===== config.mk =====
export PLATFORM = asap7
export DESIGN_NAME = keypad_scanner
export DESIGN_NICKNAME = d
export VERILOG_FILES = /design/src/rtl/keypad_scanner_pkg.sv /design/src/rtl/keypad_sync_2ff.sv /design/src/rtl/keypad_scanner.sv
export SDC_FILE = /design/constraint.sdc
export NUM_CORES = 1
export LEC_CHECK = 0
export BUFFER_PORTS_ARGS = -buffer_cell BUFx2_ASAP7_75t_R
export CAP_MARGIN = 0
export CORE_ASPECT_RATIO = 1.2
export CORE_UTILIZATION = 56
export CORNER = TC
export CTS_BUF_LIST = BUFx8_ASAP7_75t_R
export DETAILED_ROUTE_END_ITERATION = 12
export GPL_ROUTABILITY_DRIVEN = 1
export PLACE_DENSITY = 0.77
export SYNTH_ARGS = -nofsm -noshare
export SYNTH_HDL_FRONTEND = slang
export SYNTH_SLANG_ARGS = --single-unit

===== constraint.sdc =====
# times in ps, capacitances in fF
create_clock -name Clock -period 290 [get_ports Clock]
set_input_delay 43.5 -clock Clock [delete_from_list [all_inputs] [get_ports Clock]]
set_output_delay 43.5 -clock Clock [all_outputs]
set_load 2 [all_outputs]

===== src/rtl/keypad_scanner_pkg.sv =====
// Shared keypad definitions: scanner state encoding, row/column keymap and idle code.
// Keypad consumers import this to decode hex_digit consistently.
package keypad_scanner_pkg;

  typedef enum logic [2:0] {
    ST_SCAN,
    ST_DEB_PRESS,
    ST_EMIT,
    ST_HOLD,
    ST_DEB_REL
  } state_e;

  localparam logic [3:0] IDLE_CODE = 4'hD;

  // Indexed by {row, col}; '*' reports as E and '#' as F.
  localparam logic [3:0] KEYMAP [16] = '{
    4'h1, 4'h2, 4'h3, 4'hA,
    4'h4, 4'h5, 4'h6, 4'hB,
    4'h7, 4'h8, 4'h9, 4'hC,
    4'hE, 4'h0, 4'hF, 4'hD
  };

  function automatic logic [3:0] key_code(input logic [1:0] row, input logic [1:0] col);
    return KEYMAP[{row, col}];
  endfunction

endpackage


===== src/rtl/keypad_sync_2ff.sv =====
// Two-flop synchronizer for the asynchronous keypad row lines.
// Resets to all ones so an idle (pulled-up) keypad is seen during and after reset.
module keypad_sync_2ff #(
  parameter int WIDTH = 4
) (
  input  logic             clk,
  input  logic             rst_n,
  input  logic [WIDTH-1:0] d,
  output logic [WIDTH-1:0] q
);

  logic [WIDTH-1:0] meta_q;
  logic [WIDTH-1:0] sync_q;

  always_ff @(posedge clk or negedge rst_n) begin
    if (!rst_n) begin
      meta_q <= '1;
      sync_q <= '1;
    end else begin
      meta_q <= d;
      sync_q <= meta_q;
    end
  end

  assign q = sync_q;

endmodule


===== src/rtl/keypad_scanner.sv =====
// 4x4 matrix keypad scanner: walks the columns, debounces press and release of one key,
// and emits its code with a single-cycle key_valid strobe per press.
module keypad_scanner
  import keypad_scanner_pkg::*;
#(
  parameter int SCAN_DIV = 1000,
  parameter int DEBOUNCE = 20000
) (
  input  logic       Clock,
  input  logic       Reset,
  input  logic [3:0] rows,
  output logic [3:0] cols,
  output logic [3:0] hex_digit,
  output logic       key_valid
);

  localparam int CNT_TOP = (SCAN_DIV > DEBOUNCE) ? SCAN_DIV : DEBOUNCE;
  localparam int CNT_W   = $clog2(CNT_TOP + 1);

  localparam logic [CNT_W-1:0] CNT_SAT   = '1;
  localparam logic [CNT_W-1:0] SCAN_LAST = CNT_W'(SCAN_DIV - 1);
  localparam logic [CNT_W-1:0] DEB_LAST  = CNT_W'(DEBOUNCE - 1);
  // Synced rows lag the column drive by two cycles; earlier samples belong to the previous column.
  localparam logic [CNT_W-1:0] SETTLE    = CNT_W'(2);

  logic [3:0]       rows_s;
  state_e           state_q, state_d;
  logic [1:0]       col_q, col_d;
  logic [1:0]       row_q, row_d;
  logic [CNT_W-1:0] cnt_q, cnt_d;
  logic [CNT_W-1:0] cnt_inc;
  logic [1:0]       hit_row;
  logic             any_low;
  logic             row_low;

  keypad_sync_2ff #(.WIDTH(4)) u_sync (
    .clk  (Clock),
    .rst_n(Reset),
    .d    (rows),
    .q    (rows_s)
  );

  assign any_low = ~&rows_s;
  assign row_low = ~rows_s[row_q];
  assign cnt_inc = (cnt_q == CNT_SAT) ? cnt_q : cnt_q + CNT_W'(1);

  always_comb begin
    hit_row = 2'd3;
    if      (!rows_s[0]) hit_row = 2'd0;
    else if (!rows_s[1]) hit_row = 2'd1;
    else if (!rows_s[2]) hit_row = 2'd2;
  end

  always_comb begin
    state_d = state_q;
    col_d   = col_q;
    row_d   = row_q;
    cnt_d   = cnt_q;
    case (state_q)
      ST_SCAN: begin
        if (cnt_q >= SETTLE && any_low) begin
          row_d   = hit_row;
          cnt_d   = '0;
          state_d = ST_DEB_PRESS;
        end else if (cnt_q >= SCAN_LAST) begin
          col_d = col_q + 2'd1;
          cnt_d = '0;
        end else begin
          cnt_d = cnt_inc;
        end
      end
      ST_DEB_PRESS: begin
        if (!row_low) begin
          // Same column is still settled, so resume sampling it immediately.
          cnt_d   = SETTLE;
          state_d = ST_SCAN;
        end else if (cnt_q >= DEB_LAST) begin
          state_d = ST_EMIT;
        end else begin
          cnt_d = cnt_inc;
        end
      end
      ST_EMIT: begin
        state_d = ST_HOLD;
      end
      ST_HOLD: begin
        if (!row_low) begin
          cnt_d   = '0;
          state_d = ST_DEB_REL;
        end
      end
      ST_DEB_REL: begin
        if (row_low) begin
          state_d = ST_HOLD;
        end else if (cnt_q >= DEB_LAST) begin
          col_d   = col_q + 2'd1;
          cnt_d   = '0;
          state_d = ST_SCAN;
        end else begin
          cnt_d = cnt_inc;
        end
      end
      default: begin
        cnt_d   = '0;
        state_d = ST_SCAN;
      end
    endcase
  end

  always_ff @(posedge Clock or negedge Reset) begin
    if (!Reset) begin
      state_q <= ST_SCAN;
      col_q   <= 2'd0;
      row_q   <= 2'd0;
      cnt_q   <= '0;
    end else begin
      state_q <= state_d;
      col_q   <= col_d;
      row_q   <= row_d;
      cnt_q   <= cnt_d;
    end
  end

  assign cols      = ~(4'b0001 << col_q);
  assign key_valid = (state_q == ST_EMIT);
  assign hex_digit = key_valid ? key_code(row_q, col_q) : IDLE_CODE;

endmodule


==> impl_metrics.yaml, run 1 <==
setup_path:
  path_delay_family: "simple AND/OR/NAND/NOR gates"
  worstSetupStartpointType: "flip-flop"
  path_max_fanout: 7
  critPathCaptureType: "flip-flop"
  cpMaxStageDelayCell: "DFFASRHQNx1"
  worstPathRequired_ps: 331
  max_stage_delay_ps: 76
  worstPathCellList: "AND2x2, AO21x1, OA221x2, BUFx3, OR2x2, OR4x2, OA21x2"
  path_buf_inv: 1
  path_class: "flip-flop to flip-flop"
  arrival_ps: 342
synthesis:
  synth-seq-area-share_pct: 37.6
  synth-seq-cells: 30
  syn_inst: 224
  synth.distinct_cells: 45
  yosysWarningCount: 1
  syn-cell-area_um2: 30.2
  syn_area_per_cell_um2: 0.135
  synth_flop_cell: "DFFASRHQNx1"
  synthArstFlopShare_pct: 100
final_layout:
  diodes: 0
  fin_nets: 342
  n_fill_cell: 247
  multi_input_area_um2: 16.6
  fin_cells: 395
  drive_gt1_share_pct: 46.3
  syn_to_final_growth_pct: 36.6
  finalCoreUtilization_pct: 79.3
  finalInstanceArea_um2: 41.3
  regArea_um2: 11.4
clock_network:
  cts_num_sinks: 30
  root_buffer: "BUFx8"
  ctsHtreeMaxLevel: 2
  max-clock-path-buffers: 2
  cts_made_buffers: 5
  clock_latency_ps: 47
  cts_tree: "built"
  clk_pin_slew_ps: 15
sta:
  hold_viol: 0
  post-route-period-util_pct: 104
  postLayoutSetupSlackWorst_ps: -11.1
  rsz0062_at_grt: "yes"
  fin_crit_ps: 301
  finClkSkew_ps: 2.77
  slew-limit-headroom_pct: 54.8
  tightest_slew_ps: 145
  finalSetupViolations: 15
  max_freq_mhz: 3320
  final_max_slew_viol_count: 0
  hold_slack_ps: 13.8
  fin_setup_tns_ps: -107
routing:
  drtPass1Iterations: 4
  drc: 0
  wire_per_inst_um: 1.63
  drtAntennaViolNets: 0
  drt_iter0_drc: 46
  viasPerCell: 6.27
  vias: 2476
  drt_wl_total_um: 645
die:
  die_h_um: 10.0
  row_count: 29
  die_area_um2: 87.4
  floorplan.initialDensity_pct: 58.1
  ioPinCount: 15
  core_um2: 52.0
  die_w_um: 8.70
grt:
  grt_pass1_wl_um: 1050
  grt.overflow.total: 0
  track_usage_pct: 9.47
  grt_pass1_vias: 2382
  grt_max_degree: 31
power:
  power.leakage_nw: 38.3
  comb_power_share_pct: 61.6
  pwr-share-clk_pct: 18.5
  netSwitchingPower_mw: 0.249
  switching_share_pct: 38.2
  cellPowerDensity_mw_per_mm2: 15800
  seq_power_share_pct: 19.9
  internal_power_mw: 0.402
  ir_drop_mv: 3.40
  total_power_mw: 0.651
job:
  maxCapViolations: 0
status:
  run_status: "finished with violations"
  violations: "negative setup slack"
place:
  place.gp.congestion: 0.552
  post-place-ws_ps: -24.8
  numPortBuffers: 14
  dpl.hpwl_um: 449
  dp.cells: 365
  placed_area_um2: 37.6
min_path:
  min_path_type: "input port to flip-flop"
[sequential cells by signal (all words and copies together), names as in the netlist]
register and flops:
cnt_q 15, row_q 2, col_q 2, state_q 3, u_sync.meta_q 4, u_sync.q 4
[Yosys cell counts, types with 2 or more instances]
cell type | instances | area share (%)
OR3x1 | 14 | 4.1
OA211x2 | 4 | 1.5
OA21x2 | 6 | 2.0
AO31x2 | 2 | 1.5
AND4x1 | 4 | 1.4
AND3x1 | 18 | 5.2
DFFASRHQNx1 | 30 | 38
AO221x2 | 2 | 1.1
AO32x1 | 2 | 0.77
AO21x1 | 11 | 3.2
BUFx6f | 3 | 1.4
AND3x2 | 3 | 1.0
OR5x1 | 3 | 1.2
XNOR2x2 | 2 | 1.1
BUFx2 | 4 | 0.97
AOI21x1 | 3 | 1.2
INVx1 | 26 | 3.8
OAI21x1 | 5 | 1.9
NAND2x1 | 15 | 4.3
OR2x2 | 8 | 2.3
AO32x2 | 3 | 1.3
NOR2x1 | 12 | 3.5
AND2x2 | 12 | 3.5
BUFx3 | 3 | 0.87
AO211x2 | 2 | 1.5
AND5x1 | 2 | 0.77
OR4x1 | 7 | 2.4
[final timing paths]
check	cells after the start	start	slack [ps]	to
max	7	row_q[0]	-11	cnt_q[14]
min	2	rows[1]	14	u_sync.meta_q[1]
max reg2reg	7	row_q[0]	-11	cnt_q[14]
min reg2reg	1	u_sync.meta_q[3]	47	u_sync.q[3]
max in group asynchronous	1	Reset	205	u_sync.q[3]
min in group asynchronous	1	Reset	18	cnt_q[9]
[logic make-up after synthesis]
kind of cell	Yosys count	share of synthesized area, %
and+or+nand+nor	102	31.5
AOI/OAI and AO/OA	48	20.5
buffers and inverters	40	8.64
DFF	30	37.6
xor gates and xnor gates	3	1.59
other	1	0.145
[per-layer routing]
layer / GRT usage, % / part of all wire [%] / routed length [um]
M6: 0 / 0 / 0
M7: 0 / 0 / 0
M2: 19.1 / 34 / 221
M4: 1.68 / 7.8 / 50
M5: 3.03 / 2.8 / 18
M3: 21.7 / 55 / 354
[layout make-up]
type | instances | area share, %
timing repair buffer | 86 | 18.6
clock inverter | 2 | 0.353
sequential | 30 | 27.6
timing repair inverter | 1 | 0.177
inverter | 29 | 3.29
tap | 58 | 4.10
tie | 30 | 3.18
clock buffer | 6 | 2.54
multi-input combinational | 153 | 40.2
[power by group through the flow]
stage	Sequential [mW]	Clock [mW]	Combinational, mW
after CTS	0.130	0.121	0.378
after global routing	0.131	0.125	0.416
after detailed placement	0.136	0	0.353
after floorplan	0.128	0	0.286
final	0.130	0.120	0.401
after global placement	0.135	0	0.350
[placed cells by master (no fill, tap or decap), drive strengths merged, types with 4 or more instances in the layout]
| master | n |
|---|---|
| AND2 | 13 |
| NOR2 | 12 |
| OR2 | 8 |
| AO21 | 11 |
| OAI21 | 5 |
| BUF | 92 |
| OR3 | 14 |
| AND4 | 4 |
| INV | 32 |
| TIEHI | 30 |
| NAND2 | 15 |
| AND3 | 21 |
| OR4 | 8 |
| DFFASRHQN | 30 |
| OA21 | 6 |
| AO32 | 5 |
| OA211 | 4 |
[what timing repair did]
action	4_1_cts	5_1_grt
gates cloned	1	0
hold buffers	4	0
setup buffers	14	3
hold endpoints to repair	4	0
resized for setup	5	12
endpoints found under the setup margin	19	21
pin swaps	17	8
[worst register-to-register path, delay by kind of cell (launching register included)]
kind / cells / stage delay (ps)
simple gates: 3 / 111
buf+inv: 1 / 22
compound gates: 3 / 86
flops: 1 / 76
No activity file was read; power rests on OpenSTA's default activity.
==> run 2: changes to the inputs <==
--- a/config.mk
+++ b/config.mk
@@ -5,6 +5,7 @@
 export SDC_FILE = /design/constraint.sdc
 export NUM_CORES = 1
 export LEC_CHECK = 0
+export ABC_CLOCK_PERIOD_IN_PS = 290
 export BUFFER_PORTS_ARGS = -buffer_cell BUFx2_ASAP7_75t_R
 export CAP_MARGIN = 0
 export CORE_ASPECT_RATIO = 1.2
==> constraint.sdc (replaced) <==
# times in ps, capacitances in fF
create_clock -name Clock -period 290 [get_ports Clock]
set_input_delay 58 -clock Clock [delete_from_list [all_inputs] [get_ports Clock]]
set_output_delay 58 -clock Clock [all_outputs]
set_load 2 [all_outputs]
==> impl_metrics.yaml, run 2 (synthesis results as in run 1) <==
status:
  run_status: "finished with violations"
  violations: "negative setup slack"
min_path:
  min_path_type: "input port to flip-flop"
setup_path:
  path_max_fanout: 4
  worstSetupStartpointType: "flip-flop"
  arrival_ps: 246
  max_stage_delay_ps: 64
  cpMaxStageDelayCell: "DFFASRHQNx1"
  worstPathRequired_ps: 232
  path_class: "flip-flop to primary output"
  critPathCaptureType: "primary output"
  path_delay_family: "flip-flops"
  path_buf_inv: 2
  worstPathCellList: "BUFx3, NAND2x1, OA21x2, OA21x2, OR4x1, BUFx3"
die:
  row_count: 29
  floorplan.initialDensity_pct: 58.1
  core_um2: 52.0
  ioPinCount: 15
  die_h_um: 10.0
  die_area_um2: 87.4
  die_w_um: 8.70
routing:
  drc: 0
  drtAntennaViolNets: 0
  drt_iter0_drc: 33
  viasPerCell: 6.66
  drtPass1Iterations: 3
  wire_per_inst_um: 1.70
  wl_m4_um: 53
  vias: 2569
  wl_m2_um: 218
  drt_wl_total_um: 656
  route.m3.wl_um: 371
place:
  dpl.hpwl_um: 443
  placed_area_um2: 37.5
  dp.cells: 364
  place.gp.congestion: 0.544
  post-place-ws_ps: -23.1
  numPortBuffers: 14
clock_network:
  clk_pin_slew_ps: 15
  ctsHtreeMaxLevel: 2
  cts_tree: "built"
  postCtsHoldBufs: 0
  cts_num_sinks: 30
  cts_made_buffers: 5
  root_buffer: "BUFx8"
  clock_latency_ps: 47
  max-clock-path-buffers: 2
final_layout:
  diodes: 0
  drive_gt1_share_pct: 45.4
  regMostFlops: "cnt_q"
  syn_to_final_growth_pct: 35.7
  fin_nets: 333
  multi_input_area_um2: 16.8
  largest_register_ffs: 15
  fin_cells: 386
  n_fill_cell: 246
  regArea_um2: 11.4
  finalInstanceArea_um2: 41.0
  layout_commonest_cell: "BUFx3"
  final_cell_mix: "BUFx3, DFFASRHQNx1, TIEHIx1"
sta:
  finalSetupViolations: 20
  post-route-period-util_pct: 105
  fin_crit_ps: 304
  hold_slack_ps: 11.9
  tightest_slew_ps: 145
  finClkSkew_ps: 2.48
  slew-limit-headroom_pct: 54.7
  rsz0062_at_grt: "yes"
  postLayoutSetupSlackWorst_ps: -13.7
  max_freq_mhz: 3290
  hold_viol: 0
  final_max_slew_viol_count: 0
job:
  maxCapViolations: 0
grt:
  grt_max_degree: 31
  grt_pass1_vias: 2238
  track_usage_pct: 9.38
  grt_pass1_wl_um: 1050
  grt.overflow.total: 0
power:
  power.leakage_nw: 38.1
  cellPowerDensity_mw_per_mm2: 16000
  ir_drop_mv: 4.23
run 2: worst paths after layout:
kind                                       start                to  slack, ps  cells past startpoint
worst min-delay path                     rows[0]  u_sync.meta_q[0]         12                      1
min in group asynchronous                  Reset          cnt_q[5]         33                      1
worst max-delay path                    col_q[0]      hex_digit[0]        -14                      6
worst max register to register         cnt_q[14]          cnt_q[8]        -12                      8
max in group asynchronous                  Reset       u_sync.q[3]        191                      1
worst min register to register  u_sync.meta_q[2]       u_sync.q[2]         45                      1
run 2: through the flow:
stage / power (mW) / util (%) / TNS [ps]
floorplan: 0.413 / - / -491
global placement: 0.485 / 72.1 / -193
detailed placement: 0.487 / 72.1 / -226
CTS: 0.635 / 77.9 / -76.8
global route: 0.674 / 78.8 / -241
finish: 0.655 / 78.8 / -130
run 2: routing by layer:
layer  GRT usage [%]  up-vias  share of wire, %
M7                 0        -                 0
M6                 0        0                 0
M5              2.38        0               2.0
M4              1.87       17               8.1
M3              21.6      166                57
M2              19.2     1422                33
M1                 -      964                 -
run 2: layout make-up:
type	count	share of cell area, %
multi-input combinational	153	40.9
sequential	30	27.7
timing repair buffer	77	17.5
tap	58	4.13
inverter	29	3.38
tie	30	3.20
clock buffer	6	2.56
clock inverter	2	0.356
timing repair inverter	1	0.213
run 2: worst register-to-register path: stages (launching register included):
cell and delay (ps):
DFFASRHQNx1 76, BUFx3 30, OR3x1 31, OR3x1 41, BUFx3 28, NAND2x1 17
NOR2x1 21, NAND2x1 14, AND3x2 28
run 2: what timing repair did:
item / 4_1_cts / 5_1_grt
resized for setup: 18 / 8
setup endpoints to repair: 22 / 22
setup buffers: 13 / 0
pin swaps: 24 / 12
gates cloned: 1 / 0
run 2: power breakdown:
part,switching [mW],internal (mW)
combinational,0.191,0.215
sequential,0.0134,0.116
clock,0.0479,0.0727
==> run 3: changes to the inputs <==
--- a/config.mk
+++ b/config.mk
@@ -14,7 +14,7 @@
 export CTS_BUF_LIST = BUFx8_ASAP7_75t_R
 export DETAILED_ROUTE_END_ITERATION = 12
 export GPL_ROUTABILITY_DRIVEN = 1
-export PLACE_DENSITY = 0.77
+export PLACE_DENSITY = 0.79
 export SYNTH_ARGS = -nofsm -noshare
 export SYNTH_HDL_FRONTEND = slang
 export SYNTH_SLANG_ARGS = --single-unit
==> impl_metrics.yaml, run 3 (synthesis results as in run 1) <==
status:
  run_status: "finished with violations"
  violations: "negative setup slack"
setup_path:
  path_max_fanout: 7
  worstPathCellList: "AND2x2, AO21x1, OA221x2, BUFx3, OR2x2, OR4x2, AND3x2"
  worstSetupStartpointType: "flip-flop"
  arrival_ps: 356
  max_stage_delay_ps: 82
  cpMaxStageDelayCell: "DFFASRHQNx1"
  critPathCaptureType: "flip-flop"
  path_class: "flip-flop to flip-flop"
  worstPathRequired_ps: 332
sta:
  rsz0062_at_grt: "yes"
  finClkSkew_ps: 2.65
  final_max_slew_viol_count: 0
  hold_viol: 0
  slew-limit-headroom_pct: 55.3
  tightest_slew_ps: 143
  fin_crit_ps: 315
  max_freq_mhz: 3180
  post-route-period-util_pct: 109
  postLayoutSetupSlackWorst_ps: -24.9
  finalSetupViolations: 22
final_layout:
  regArea_um2: 11.4
  finalCoreUtilization_pct: 79.6
  finalInstanceArea_um2: 41.4
  fin_nets: 339
  n_fill_cell: 239
  drive_gt1_share_pct: 45.8
  largest_register_ffs: 15
  regMostFlops: "cnt_q"
  diodes: 0
  layout_commonest_cell: "BUFx3"
  final_cell_mix: "BUFx3, DFFASRHQNx1, TIEHIx1"
  syn_to_final_growth_pct: 37.1
  multi_input_area_um2: 16.7
routing:
  drtPass1Iterations: 4
  drt_iter0_drc: 53
  drt_wl_total_um: 745
  drc: 0
  vias: 2660
  wire_per_inst_um: 1.90
  drtAntennaViolNets: 0
  viasPerCell: 6.79
power:
  power.leakage_nw: 39.0
  cellPowerDensity_mw_per_mm2: 16000
  ir_drop_mv: 3.63
  total_power_mw: 0.663
place:
  dpl.hpwl_um: 453
  place.gp.congestion: 0.535
  placed_area_um2: 37.7
  numPortBuffers: 14
clock_network:
  ctsHtreeMaxLevel: 2
  cts_num_sinks: 30
  cts_tree: "built"
  clock_latency_ps: 48
  cts_made_buffers: 5
  postCtsHoldBufs: 0
  clk_pin_slew_ps: 15
  max-clock-path-buffers: 2
  root_buffer: "BUFx8"
die:
  ioPinCount: 15
  core_um2: 52.0
  row_count: 29
  die_w_um: 8.70
  die_area_um2: 87.4
  floorplan.initialDensity_pct: 58.1
  die_h_um: 10.0
min_path:
  min_path_type: "input port to flip-flop"
grt:
  grt.overflow.total: 0
  grt_max_degree: 31
  grt_pass1_wl_um: 1140
  grt_pass1_vias: 2427
  track_usage_pct: 10.4
job:
  maxCapViolations: 0
[run 3: routing by layer]
layer / global-route usage, % / wire length, um / vias to the layer above
M5: 2.88 / 20 / 0
M7: 0 / 0 / -
M1: - / - / 976
M6: 0 / 0 / 0
M2: 20.2 / 228 / 1452
M4: 2.15 / 77 / 29
M3: 24.4 / 418 / 203
[run 3: path summary, 6_finish.rpt]
check	from	end	slack, ps	cells past startpoint
setup / recovery	row_q[0]	cnt_q[7]	-25	7
hold / removal	rows[3]	u_sync.meta_q[3]	11	1
setup reg to reg	row_q[0]	cnt_q[7]	-25	7
hold reg to reg	u_sync.meta_q[1]	u_sync.q[1]	45	1
max in group asynchronous	Reset	u_sync.q[3]	190	1
min in group asynchronous	Reset	cnt_q[12]	33	1
[run 3: stage by stage]
step / instances / setup TNS [ps] / hold slack (ps) / worst slack [ps]
floorplan: 253 / -491 / 31.3 / -40.1
global placement: 367 / -184 / 46.7 / -15.8
detailed placement: 367 / -243 / 46.9 / -22.1
CTS: 390 / -209 / 11.6 / -14.3
global route: 392 / -489 / 10.4 / -31.9
finish: 392 / -377 / 11.4 / -24.9
[run 3: repair_timing]
item	in CTS	in global routing
pin swaps	24	9
resized for setup	17	6
setup buffers	14	2
endpoints found under the setup margin	22	24
gates cloned	1	0
[run 3: area by class of cell]
| class | instances | share of cell area [%] |
|---|---|---|
| Multi-Input combinational cell | 153 | 40.4 |
| Sequential cell | 30 | 27.5 |
| Timing Repair Buffer | 83 | 18.5 |
| Tap cell | 58 | 4.08 |
| Inverter | 29 | 3.35 |
| Tie cell | 30 | 3.17 |
| Clock buffer | 6 | 2.54 |
| Clock inverter | 2 | 0.352 |
| Timing Repair inverter | 1 | 0.176 |
[run 3: worst max-delay path, delay by kind of cell (launching register included)]
| family | cells | cell delay (ps) |
|---|---|---|
| flops | 1 | 82 |
| buf+inv | 1 | 22 |
| compound gates | 2 | 60 |
| simple gates | 4 | 143 |
[run 3: where the power goes]
group	switching, mW	internal (mW)
Sequential	0.0152	0.116
Clock	0.0480	0.0725
Combinational	0.194	0.217
Total	0.257	0.406
